File: src/rtl/pipe_valid_ctrl_pkg.sv
// Shared constants and types for the pipeline valid/load-enable controller.
// Provides stage indices, the per-cycle action encoding and the counter width.
package pipe_ctrl_pkg;

  localparam int STG_IF_ID  = 0;
  localparam int STG_ID_EX  = 1;
  localparam int STG_EX_MEM = 2;
  localparam int STG_MEM_WB = 3;

  localparam int CNT_W = 16;

  typedef enum logic [2:0] {
    ACT_RESET,
    ACT_FREEZE,
    ACT_FLUSH,
    ACT_BUBBLE,
    ACT_ADVANCE
  } ctrl_action_t;

endpackage

File: src/rtl/pipe_valid_ctrl_if.sv
// Hazard inputs and per-stage valid/load outputs of the pipeline controller.
// The master side raises hazards; the slave side is the controller itself.
interface pipe_valid_ctrl_if #(
  parameter int NUM_STAGES = 4
);
  import pipe_ctrl_pkg::*;

  logic                  i_mem_resp;
  logic                  dcache_stall;
  logic                  ldi_stall;
  logic                  br_taken;
  logic [NUM_STAGES-1:0] stage_valid;
  logic [NUM_STAGES-1:0] load_en;
  logic [CNT_W-1:0]      flush_cnt;
  logic [CNT_W-1:0]      bubble_cnt;

  modport master (
    output i_mem_resp, dcache_stall, ldi_stall, br_taken,
    input  stage_valid, load_en, flush_cnt, bubble_cnt
  );

  modport slave (
    input  i_mem_resp, dcache_stall, ldi_stall, br_taken,
    output stage_valid, load_en, flush_cnt, bubble_cnt
  );

endinterface

File: src/rtl/pipe_valid_ctrl_fetch_window_ctr.sv
// Fetch window counter: opens HOLD_CYCLES cycles of fetch after each
// instruction-memory response; a taken branch closes it immediately.
module fetch_window_ctr #(
  parameter int HOLD_CYCLES = 2
) (
  input  logic clk,
  input  logic rst,
  input  logic i_mem_resp,
  input  logic hold,
  input  logic kill,
  output logic fetch_ok
);

  localparam int FW = $clog2(HOLD_CYCLES + 1);

  logic [FW-1:0] fcnt_q;
  logic [FW-1:0] fcnt_d;

  // A word arriving alongside a taken branch is wrong-path, so kill wins.
  always_comb begin
    fcnt_d = fcnt_q;
    if (kill) begin
      fcnt_d = '0;
    end else if (i_mem_resp) begin
      fcnt_d = FW'(HOLD_CYCLES);
    end else if (!hold && (fcnt_q != '0)) begin
      fcnt_d = fcnt_q - FW'(1);
    end
  end

  always_ff @(posedge clk) begin
    if (rst) begin
      fcnt_q <= '0;
    end else begin
      fcnt_q <= fcnt_d;
    end
  end

  assign fetch_ok = (fcnt_q != '0);

endmodule

File: src/rtl/pipe_valid_ctrl.sv
// Per-stage valid and load-enable controller with freeze/flush/bubble priority.
// Optional flush/bubble performance counters are built under PIPE_VALID_PERF_EN.
module pipe_valid_ctrl
  import pipe_ctrl_pkg::*;
#(
  parameter int NUM_STAGES   = 4,
  parameter int FLUSH_DEPTH  = 2,
  parameter int BUBBLE_STAGE = 1,
  parameter int HOLD_CYCLES  = 2
) (
  input  logic             clk,
  input  logic             rst,
  pipe_valid_ctrl_if.slave bus
);

  if (NUM_STAGES < 2 || FLUSH_DEPTH < 1 || FLUSH_DEPTH >= NUM_STAGES ||
      BUBBLE_STAGE < 1 || BUBBLE_STAGE >= NUM_STAGES || HOLD_CYCLES < 1) begin : g_bad_param
    $error("pipe_valid_ctrl: illegal parameter combination");
  end

  ctrl_action_t          action;
  logic                  fetch_ok;
  logic [NUM_STAGES-1:0] sv_q;
  logic [NUM_STAGES-1:0] sv_d;
  logic [NUM_STAGES-1:0] sv_shl;
  logic [NUM_STAGES-1:0] load_en;

  fetch_window_ctr #(
    .HOLD_CYCLES (HOLD_CYCLES)
  ) u_fwin (
    .clk        (clk),
    .rst        (rst),
    .i_mem_resp (bus.i_mem_resp),
    .hold       (bus.dcache_stall),
    .kill       (bus.br_taken),
    .fetch_ok   (fetch_ok)
  );

  // Action decoder: deliberately blind to i_mem_resp so load_en has no path from it.
  always_comb begin
    action = ACT_ADVANCE;
    if (rst) begin
      action = ACT_RESET;
    end else if (bus.dcache_stall) begin
      action = ACT_FREEZE;
    end else if (bus.br_taken) begin
      action = ACT_FLUSH;
    end else if (bus.ldi_stall) begin
      action = ACT_BUBBLE;
    end
  end

  assign sv_shl = {sv_q[NUM_STAGES-2:0], 1'b0};

  always_comb begin
    sv_d    = sv_q;
    load_en = '1;
    unique case (action)
      ACT_RESET: begin
        sv_d = '0;
      end
      ACT_FREEZE: begin
        load_en = '0;
      end
      ACT_FLUSH: begin
        sv_d = sv_shl;
        for (int i = 0; i < NUM_STAGES; i++) begin
          if (i < FLUSH_DEPTH) sv_d[i] = 1'b0;
        end
      end
      ACT_BUBBLE: begin
        for (int i = 0; i < NUM_STAGES; i++) begin
          if (i < BUBBLE_STAGE) begin
            sv_d[i]    = sv_q[i];
            load_en[i] = 1'b0;
          end else if (i == BUBBLE_STAGE) begin
            sv_d[i] = 1'b0;
          end else begin
            sv_d[i] = sv_shl[i];
          end
        end
      end
      default: begin
        sv_d = sv_shl | NUM_STAGES'(fetch_ok);
      end
    endcase
  end

  always_ff @(posedge clk) begin
    if (rst) begin
      sv_q <= '0;
    end else begin
      sv_q <= sv_d;
    end
  end

  assign bus.stage_valid = sv_q;
  assign bus.load_en     = load_en;

`ifdef PIPE_VALID_PERF_EN
  function automatic logic [CNT_W-1:0] sat_inc(input logic [CNT_W-1:0] v);
    return (v == '1) ? v : v + CNT_W'(1);
  endfunction

  logic [CNT_W-1:0] flush_cnt_q;
  logic [CNT_W-1:0] flush_cnt_d;
  logic [CNT_W-1:0] bubble_cnt_q;
  logic [CNT_W-1:0] bubble_cnt_d;

  always_comb begin
    flush_cnt_d  = flush_cnt_q;
    bubble_cnt_d = bubble_cnt_q;
    if (action == ACT_FLUSH)  flush_cnt_d  = sat_inc(flush_cnt_q);
    if (action == ACT_BUBBLE) bubble_cnt_d = sat_inc(bubble_cnt_q);
  end

  always_ff @(posedge clk) begin
    if (rst) begin
      flush_cnt_q  <= '0;
      bubble_cnt_q <= '0;
    end else begin
      flush_cnt_q  <= flush_cnt_d;
      bubble_cnt_q <= bubble_cnt_d;
    end
  end

  assign bus.flush_cnt  = flush_cnt_q;
  assign bus.bubble_cnt = bubble_cnt_q;
`else
  assign bus.flush_cnt  = '0;
  assign bus.bubble_cnt = '0;
`endif

endmodule

File: src/flat_wrapper.sv
// flat-port wrapper written by rule: the top's interface ports become plain ports
module pipe_valid_ctrl_flat import pipe_ctrl_pkg::*;
#(
  parameter int NUM_STAGES   = 4,
  parameter int FLUSH_DEPTH  = 2,
  parameter int BUBBLE_STAGE = 1,
  parameter int HOLD_CYCLES  = 2
)
  (clk, rst, bus_i_mem_resp, bus_dcache_stall, bus_ldi_stall, bus_br_taken, bus_stage_valid, bus_load_en, bus_flush_cnt, bus_bubble_cnt);
  pipe_valid_ctrl_if #(.NUM_STAGES(NUM_STAGES)) bus_i ();
  input  logic clk;
  input  logic rst;
  input wire logic [$bits(bus_i.i_mem_resp)-1:0] bus_i_mem_resp;
  input wire logic [$bits(bus_i.dcache_stall)-1:0] bus_dcache_stall;
  input wire logic [$bits(bus_i.ldi_stall)-1:0] bus_ldi_stall;
  input wire logic [$bits(bus_i.br_taken)-1:0] bus_br_taken;
  output wire logic [$bits(bus_i.stage_valid)-1:0] bus_stage_valid;
  output wire logic [$bits(bus_i.load_en)-1:0] bus_load_en;
  output wire logic [$bits(bus_i.flush_cnt)-1:0] bus_flush_cnt;
  output wire logic [$bits(bus_i.bubble_cnt)-1:0] bus_bubble_cnt;
  assign bus_i.i_mem_resp = bus_i_mem_resp;
  assign bus_i.dcache_stall = bus_dcache_stall;
  assign bus_i.ldi_stall = bus_ldi_stall;
  assign bus_i.br_taken = bus_br_taken;
  assign bus_stage_valid = bus_i.stage_valid;
  assign bus_load_en = bus_i.load_en;
  assign bus_flush_cnt = bus_i.flush_cnt;
  assign bus_bubble_cnt = bus_i.bubble_cnt;
  pipe_valid_ctrl #(.NUM_STAGES(NUM_STAGES), .FLUSH_DEPTH(FLUSH_DEPTH), .BUBBLE_STAGE(BUBBLE_STAGE), .HOLD_CYCLES(HOLD_CYCLES)) u_core (.clk(clk), .rst(rst), .bus(bus_i));
endmodule
File: config.mk
export PLATFORM = ihp-sg13g2
export DESIGN_NAME = pipe_valid_ctrl_flat
export DESIGN_NICKNAME = d
export VERILOG_FILES = /design/src/rtl/pipe_valid_ctrl_pkg.sv /design/src/rtl/pipe_valid_ctrl_if.sv /design/src/rtl/pipe_valid_ctrl_fetch_window_ctr.sv /design/src/rtl/pipe_valid_ctrl.sv /design/src/flat_wrapper.sv
export SDC_FILE = /design/constraint.sdc
export NUM_CORES = 1
export LEC_CHECK = 0
export ABC_AREA = 1
export BUFFER_PORTS_ARGS = -buffer_cell sg13g2_buf_2
export CORE_AREA = 20 20 83 86
export CTS_CLUSTER_DIAMETER = 100
export DETAILED_ROUTE_END_ITERATION = 10
export DIE_AREA = 0 0 103 106
export GPL_ROUTABILITY_DRIVEN = 0
export HOLD_SLACK_MARGIN = 0.1
export PLACE_DENSITY_LB_ADDON = 0.15
export SETUP_SLACK_MARGIN = 0.2
export SYNTH_ARGS = -nofsm -noshare
export SYNTH_HDL_FRONTEND = slang
export SYNTH_SLANG_ARGS = --single-unit
File: constraint.sdc
create_clock -name clk -period 1.23 [get_ports clk]
set_clock_uncertainty 0.15 [all_clocks]
set_input_delay 0.246 -clock clk [delete_from_list [all_inputs] [get_ports clk]]
set_output_delay 0.246 -clock clk [all_outputs]
set_load 0.1 [all_outputs]
==> run_results.csv, run 1 <==
group,metric,value,unit
synthesis,ys_seq_area_share,35.37,%
pwr,p_per_area,568.9,nW/um2
timing,fin_hold_ws,0.1290,ns
finish,post_route_cells_drive_above_1_share,27.66,%
pwr,irDropWorstVdd,2706,uV
clock_tree,clk_latency,0.14,ns
timing,timing.setup.tns,0,ns
placement,io_buffer_count,13,
global_routing,grt_pass1_wl,2620,um
timing,finalCritPeriodShare,81.02,%
clock_tree,h-tree-depth,1,
timing,setup_viol_count_final,0,
synthesis,yosysTopAreaCell,"dfrbpq_1",
critical_path,crit_type,"input port to primary output",
timing,worstMarginPinSlew,0.2166,ns
floorplan,die_x,103,um
finish,diodes,0,
clock_tree,cts_tree,"done",
run,maxCapViolCount,0,
synthesis,synth_cell_types,16,
timing,fmax,1003,MHz
timing,drv_slew,0,
floorplan,taps,0,
placement,place_hpwl,1722,um
synthesis,synth_cells,74,
drt,drtIter0Drc,10,
clock_tree,cts.sinks,6,
drt,first_pass_iters,3,
timing,hold_viol_final,0,
global_routing,grt-ovfl-total,0,
timing,min_period,0.9965,ns
floorplan,io_pins,46,
critical_path,r2r_start,"u_core.u_fwin.fcnt_q[0]",
finish,fin_cells,94,
critical_path,worst-r2r-cell-count,4,
synthesis,yosys_warnings,1,
placement,dp.cells,89,
clock_tree,numCtsBuffers,3,
critical_path,endpoint_kind,"primary output",
global_routing,grt_pass1_vias,384,
floorplan,fp-row-count,16,
timing,drv_fanout,0,
critical_path,setup.worst_path.start_class,"input port",
synthesis,yosysTopAreaCellShare,35.37,%
synthesis,avgSynthCellArea,11.23,um2
drt,vias_per_cell,3.713,
finish,fillers,281,
finish,fin_nets,102,
critical_path,setup.worst_path.end,"bus_load_en[0]",
floorplan,start_util,22.02,%
floorplan,dieArea,10920,um2
critical_path,crit_start,"bus_dcache_stall",
critical_path,crit_required,0.83,ns
run_status,outcome,"complete, no violations",
synthesis,ys_ff_latch,6,
drt,wl_per_cell,21.23,um
min_path,hp-start,"bus_br_taken",
floorplan,fp.coreArea,3774,um2
drt,routed_wl,1996,um
floorplan,dieHeight,106,um
critical_path,reg2reg_to,"u_core.bus.stage_valid[0]",
drt,postRouteAntennaNets,0,
timing,rsz0062_at_grt,"false",
drt,vias,349,
critical_path,worstPathMaxFanout,4,
finish,area_growth,31.88,%
critical_path,cp.arrival,0.60,ns
drt,drc_errors,0,
min_path,hold_path.class,"input port to register",
finish,final_util,29.04,%
clock_tree,cts_root_buffer,"buf_2",
placement,dpl_worst_slack,0.1200,ns
timing,setup_ws,0.2335,ns
clock_tree,clk_pin_slew,0.04,ns
synthesis,synthTopCellsByArea,"dfrbpq_1, buf_1, nand2_1",
synthesis,syn_area,831.0,um2
critical_path,r2r_slack,0.55,ns
clock_tree,ctsHoldBuffers,0,
clock_tree,clk_path_buf_depth,2,
finish,multiInputGateArea,228.6,um2
global_routing,grt_max_degree,6,
global_routing,grt.total_usage,2.495,%
timing,slew_headroom,91.36,%
pwr,power.leakage,167.4,nW
finish,seq_area,293.9,um2
global_routing,antenna_found_initial,0,
[synth_stat cells (all sizes together)]
cell,n
tiehi,1
inv,7
dfrbpq,6
buf,34
tielo,1
nor2,3
nand3,3
nand3b,1
nor3,1
o21ai,3
nand2,12
a21oi,2
[through the flow]
stage                     area, um2  power [W]
after detailed placement      963.4  0.0005131
after global placement        963.4  0.0005130
after global routing           1096  0.0006498
after floorplan                1107  0.0005190
final                          1096  0.0006234
after CTS                      1069  0.0006205
[routing by layer]
metal / wire [um] / up-vias / track usage (%)
Metal5: 0 / - / 0
Metal4: 5 / 0 / 0
Metal3: 968 / 2 / 4.542
Metal2: 1022 / 148 / 5.563
Metal1: - / 199 / -
[cells in the final DEF, fill, tap and decap left out]
cell type / n
inv_1: 3
buf_8: 5
tielo: 32
a21oi_1: 2
buf_1: 2
o21ai_1: 3
nand2_2: 5
inv_2: 2
nor2_1: 3
nor3_2: 1
nand3b_1: 1
inv_4: 1
nand2_1: 7
inv_8: 1
tiehi: 6
buf_2: 10
buf_4: 1
dfrbpq_1: 6
nand3_1: 3
[kinds of logic after synthesis]
group	Yosys count	synth area share (%)
buffers and inverters	41	36.68
AOI/OAI and AO/OA	5	5.459
and+or+nand+nor	20	20.74
DFF	6	35.37
other	2	1.747
[repair_timing]
action / CTS / global route
pin swaps: 0 / 1
endpoints found under the setup margin: 4 / 1
gates resized for setup: 11 / 3
setup buffers: 1 / 1
[worst min-delay path by stage]
stage,endpoint,slack (ns),depth (start not counted)
after CTS,u_core.u_fwin.fcnt_q[1],0.13,3
after global placement,u_core.bus.stage_valid[3],0.13,2
final,u_core.u_fwin.fcnt_q[1],0.13,4
after global routing,u_core.u_fwin.fcnt_q[1],0.12,4
after floorplan,u_core.u_fwin.fcnt_q[1],0.14,2
after detailed placement,u_core.bus.stage_valid[3],0.13,2
[worst max-delay path, stage by stage]
cell and delay (ns):
buf_2 0.09, inv_4 0.04, nand2_2 0.04, nand2_2 0.07
buf_8 0.11
[area by class of cell]
type,count,area share [%]
multi-input combinational,25,20.86
inverter,7,5.464
tie,38,25.17
clock buffer,3,2.483
sequential,6,26.82
timing repair buffer,15,19.21
[flip-flops by register name (all words and copies together), names as in the netlist]
| register | flops |
|---|---|
| u_core.bus.stage_valid | 4 |
| u_core.u_fwin.fcnt_q | 2 |
[power by group]
part           total (W)  switching, W  internal, W
sequential      0.000266   0.000000796     0.000266
clock          0.0000909     0.0000429    0.0000479
combinational   0.000266      0.000239    0.0000270
total           0.000623      0.000283     0.000340
No activity file was read; power rests on OpenSTA's default activity.
==> run 2: changes to the inputs <==
Clock period 1.23 ns to 0.8 ns, I/O delays scaled along.
==> run 2 against run 1 <==
  * Sequential power rose by 55%
  * Non-clock buffer count rose by 20
  * The flow now finishes with violations (negative setup slack)
  * Global-route usage increased by 0.55 points
  * Power rose by 73%
  * Count of clock-buffer cells in the layout grew 1
  * Register-to-register slack got worse by 0.46 ns
  * Cell count increased by 22%
  * Sequential share of layout area fell by 9.3 points
==> run_results.csv, run 2 (synthesis results as in run 1) <==
group,metric,value,unit
run_status,outcome,"complete, but fails checks",
run_status,violations,"negative setup slack",
pwr,power.leakage,146.4,nW
drt,wl_per_cell,20.12,um
critical_path,slowest_stage,"buf_16",
critical_path,critical-path-top-delay-family,"buffers and inverters",
drt,first_pass_iters,3,
drt,wl_metal4,0,um
floorplan,taps,0,
clock_tree,cts_root_buffer,"buf_2",
global_routing,grt_max_degree,5,
drt,wl_metal2,1148,um
floorplan,die_x,103,um
critical_path,r2r_start,"u_core.bus.stage_valid[1]",
drt,wl_metal3,1165,um
timing,drv_fanout,0,
clock_tree,clk_pin_slew,0.05,ns
critical_path,worst-r2r-cell-count,3,
min_path,hold_depth,4,
finish,fillers,233,
pwr,total_power,0.001076,W
finish,diodes,0,
run,maxCapViolCount,0,
finish,layout_commonest_cell,"tielo",
critical_path,cp.arrival,0.50,ns
placement,dpl_worst_slack,-0.08245,ns
clock_tree,clk_latency,0.15,ns
finish,area_growth,107.9,%
clock_tree,clk_path_buf_depth,2,
finish,final_cell_mix,"tielo, buf_1, buf_16, buf_2, nand2_2",
finish,post_route_cells_drive_above_1_share,39.13,%
drt,vias,389,
timing,worstMarginPinSlew,0.09754,ns
timing,slew_headroom,96.11,%
timing,drv_slew,0,
critical_path,worstPathMaxFanout,2,
finish,fin_nets,122,
drt,drc_errors,0,
timing,hold_viol_final,0,
global_routing,grt.total_usage,3.044,%
global_routing,grt_pass1_wl,3348,um
global_routing,grt-ovfl-total,0,
timing,setup_viol_count_final,2,
drt,vias_per_cell,3.383,
critical_path,path_buf_inv,3,
floorplan,start_util,22.02,%
global_routing,grt_pass1_vias,453,
floorplan,io_pins,46,
timing,min_period,0.8088,ns
floorplan,fp-row-count,16,
clock_tree,cts_tree,"done",
drt,drtIter0Drc,13,
critical_path,endpoint_kind,"primary output",
critical_path,crit_top_cell,"nand2_2",
timing,setup_ws,-0.008829,ns
timing,rsz0062_at_grt,"true",
drt,postRouteAntennaNets,0,
global_routing,antenna_found_initial,0,
clock_tree,h-tree-depth,1,
placement,io_buffer_count,13,
critical_path,cp_cell_sequence,"buf_16 > inv_8 > nand2_2 > nand2_2 > nand2_2 > buf_16",
timing,fmax,1236,MHz
critical_path,reg2reg_to,"u_core.bus.stage_valid[2]",
min_path,hp-start,"bus_i_mem_resp",
finish,largest_reg_flops,4,
min_path,hold_path.class,"input port to register",
finish,final_util,45.77,%
min_path,hold_path_end,"u_core.u_fwin.fcnt_q[0]",
pwr,irDropWorstVdd,4499,uV
pwr,p_per_area,622.7,nW/um2
critical_path,setup.worst_path.start_class,"input port",
clock_tree,numCtsBuffers,3,
critical_path,crit_required,0.49,ns
critical_path,r2r_slack,0.09,ns
placement,place_hpwl,1883,um
timing,finalCritPeriodShare,101.1,%
clock_tree,cts.sinks,6,
floorplan,dieArea,10920,um2
critical_path,crit_path_max_incr_delay,0.10,ns
floorplan,fp.coreArea,3774,um2
critical_path,crit_type,"input port to primary output",
drt,routed_wl,2314,um
floorplan,dieHeight,106,um
run 2: through the flow:
step	hold slack [ns]	area, um2	TNS [ns]	instances
floorplan	0.1138	1178	-0.7786	110
global placement	0.1385	1257	-0.5760	100
detailed placement	0.1415	1257	-0.5813	100
CTS	0.03509	1600	-0.03222	110
global route	0.04556	1727	-0.09557	115
finish	0.04855	1727	-0.01498	115
run 2: layer usage:
metal	track usage, %	up-vias	share of wire (%)
Metal4	0	0	0
Metal1	-	242	-
Metal2	6.621	147	50
Metal5	0	-	0
Metal3	5.662	0	50
run 2: area by class of cell:
type	count	area [um2]	area share (%)
inverter	7	90.72	5.252
tie	38	275.8	15.97
timing repair buffer	35	778.4	45.06
multi-input combinational	25	244.9	14.18
sequential	6	303.0	17.54
clock buffer	4	34.47	1.996
run 2: repair_timing:
item	in CTS	in global routing
pin swaps	10	4
endpoints found under the setup margin	14	14
gates resized for setup	26	11
endpoints found under the hold margin	2	2
setup buffers	6	5
run 2: worst max path at each step:
stage	startpoint	to	slack, ns	cells after the start
floorplan	rst	bus_load_en[2]	-0.20	3
global placement	rst	bus_load_en[1]	-0.08	5
detailed placement	rst	bus_load_en[1]	-0.08	5
CTS	bus_br_taken	bus_load_en[0]	-0.02	6
global route	bus_br_taken	bus_load_en[0]	-0.04	6
finish	bus_br_taken	bus_load_en[0]	-0.009	6
run 2: report_power, final:
part	switching [W]	internal [W]	total, W
clock network	0.0000709	0.0000877	0.000159
registers	0.00000138	0.000409	0.000411
logic	0.000387	0.000120	0.000506
total	0.000459	0.000616	0.00108
run 2: worst reg2reg max path, delay by kind of cell, from the launching register on:
kind	cells	stage delay, ns
AO/OA/AOI/OAI	1	0.05
AND/OR/NAND/NOR	1	0.08
buffers and inverters	1	0.09
flip-flops	1	0.21
==> run 3: changes to the inputs <==
Settings changed: CAP_MARGIN from default to 5, GPL_TIMING_DRIVEN from default to 0.
==> run 3 against run 2 <==
  * The run still ends with negative setup slack unresolved
  * Design area is 0.42% lower
  * Clock power up 5%
  * Maximum frequency down 2.3%
  * Cell count is 20% higher
  * Sequential power about the same
  * Register-to-register slack improved by 0.02 ns
  * Die area stayed put
  * Largest cell class unchanged
==> run_results.csv, run 3 (synthesis results as in run 1) <==
group,metric,value,unit
global_routing,grt.total_usage,3.131,%
critical_path,worstPathMaxFanout,4,
floorplan,die_x,103,um
timing,slew_headroom,95.46,%
min_path,hold_path.class,"input port to register",
finish,layout_commonest_cell,"buf_1",
drt,first_pass_iters,4,
global_routing,grt_pass1_wl,3463,um
critical_path,slowest_stage,"buf_8",
critical_path,setup.worst_path.start_class,"input port",
global_routing,antenna_found_initial,0,
clock_tree,h-tree-depth,1,
finish,largest_reg_flops,4,
clock_tree,cts_tree,"done",
timing,worstMarginPinSlew,0.1138,ns
clock_tree,cts.sinks,6,
run_status,outcome,"complete, but fails checks",
timing,finalCritPeriodShare,103.5,%
run,maxCapViolCount,0,
floorplan,start_util,22.02,%
clock_tree,numCtsBuffers,3,
drt,routed_wl,2343,um
clock_tree,clk_pin_slew,0.04,ns
critical_path,critical-path-top-delay-family,"buffers and inverters",
critical_path,endpoint_kind,"primary output",
placement,place_hpwl,1921,um
pwr,power.leakage,141.2,nW
drt,wl_per_cell,16.98,um
timing,min_period,0.8277,ns
global_routing,grt-ovfl-total,0,
floorplan,io_pins,46,
placement,io_buffer_count,13,
timing,drv_fanout,0,
floorplan,dieHeight,106,um
global_routing,grt_pass1_vias,524,
floorplan,dieArea,10920,um2
placement,postPlaceCellArea,1295,um2
critical_path,crit_type,"input port to primary output",
drt,vias,463,
critical_path,cp.arrival,0.52,ns
finish,fin_nets,145,
drt,wl_metal3,1193,um
timing,fmax,1208,MHz
clock_tree,cts_root_buffer,"buf_2",
timing,drv_slew,0,
timing,setup_ws,-0.02770,ns
clock_tree,clk_latency,0.15,ns
drt,postRouteAntennaNets,0,
run_status,violations,"negative setup slack",
finish,area_growth,107.0,%
critical_path,path_buf_inv,4,
critical_path,crit_start,"rst",
timing,rsz0062_at_grt,"true",
finish,final_util,45.58,%
critical_path,crit_required,0.49,ns
floorplan,taps,0,
critical_path,r2r_start,"u_core.bus.stage_valid[1]",
pwr,irDropWorstVdd,3931,uV
finish,final_cell_mix,"buf_1, tielo, buf_2, nand2_1, buf_16",
pwr,p_per_area,617.1,nW/um2
drt,drc_errors,0,
finish,fillers,246,
drt,drtIter0Drc,15,
critical_path,cp_cell_sequence,"buf_16 > inv_16 > nand2_2 > buf_8 > buf_16",
timing,setup_viol_count_final,4,
critical_path,crit_top_cell,"buf_16",
finish,final_cell_area,1720,um2
floorplan,fp-row-count,16,
global_routing,grt_max_degree,5,
floorplan,fp.coreArea,3774,um2
finish,post_route_cells_drive_above_1_share,27.54,%
finish,diodes,0,
timing,hold_viol_final,0,
clock_tree,clk_path_buf_depth,2,
critical_path,crit_path_max_incr_delay,0.10,ns
drt,wl_metal2,1134,um
drt,wl_metal4,15,um
min_path,hp-start,"bus_br_taken",
drt,vias_per_cell,3.355,
run 3: cell count changes in the layout (fill, tap and decap cells not counted):
cell / before / now
nand2_2: 7 / 5
nand2_1: 5 / 7
a21oi_2: 1 / 0
inv_4: 2 / 1
inv_1: 3 / 2
buf_16: 11 / 7
inv_2: 0 / 2
buf_4: 2 / 1
buf_1: 13 / 41
a21oi_1: 1 / 2
run 3: path summary, 6_finish.rpt:
kind	slack (ns)	end	cells past startpoint
setup / recovery	-0.03	bus_load_en[2]	5
hold / removal	0.04	u_core.u_fwin.fcnt_q[1]	4
setup reg to reg	0.11	u_core.bus.stage_valid[2]	3
hold reg to reg	0.17	u_core.u_fwin.fcnt_q[1]	2
run 3: layer usage:
layer   global-route usage, %  share of wire [%]  vias up
Metal2                  6.713                 48      173
Metal5                      0                  0        -
Metal4                      0               0.64        0
Metal3                  5.892                 51        2
Metal1                      -                  -      288
run 3: through the flow:
stage	TNS [ns]	hold slack, ns	setup slack [ns]	power [W]	cells
finish	-0.07029	0.03745	-0.02770	0.001061	138
global route	-0.1878	0.01974	-0.05392	0.001109	138
detailed placement	-1.065	0.1403	-0.2657	0.0008417	123
global placement	-1.018	0.1328	-0.2594	0.0008409	123
floorplan	-0.7786	0.1138	-0.2012	0.0008101	110
CTS	-0.1154	0.03121	-0.03951	0.001061	136
run 3: timing repair:
item | in CTS | in global routing
resized for setup | 30 | 2
endpoints found under the setup margin | 14 | 14
setup buffers | 9 | 2
cloned | 0 | 0
endpoints found under the hold margin | 6 | 6
pin swaps | 3 | 4
run 3: where the power goes:
group	switching, W	internal, W
combinational	0.000384	0.0000997
sequential	0.00000135	0.000409
clock	0.0000793	0.0000879
run 3: worst reg2reg max path, stage by stage (launching register included):
cell and delay [ns]:
dfrbpq_2 0.22, buf_2 0.09, nand3_1 0.07, o21ai_1 0.04
run 3: layout make-up:
type	instances	area, um2	share of cell area, %
sequential	6	303.0	17.62
clock buffer	4	34.47	2.004
inverter	7	88.91	5.169
multi-input combinational	25	232.2	13.50
timing repair buffer	24	506.2	29.43
buffer	34	279.4	16.24
tie	38	275.8	16.03
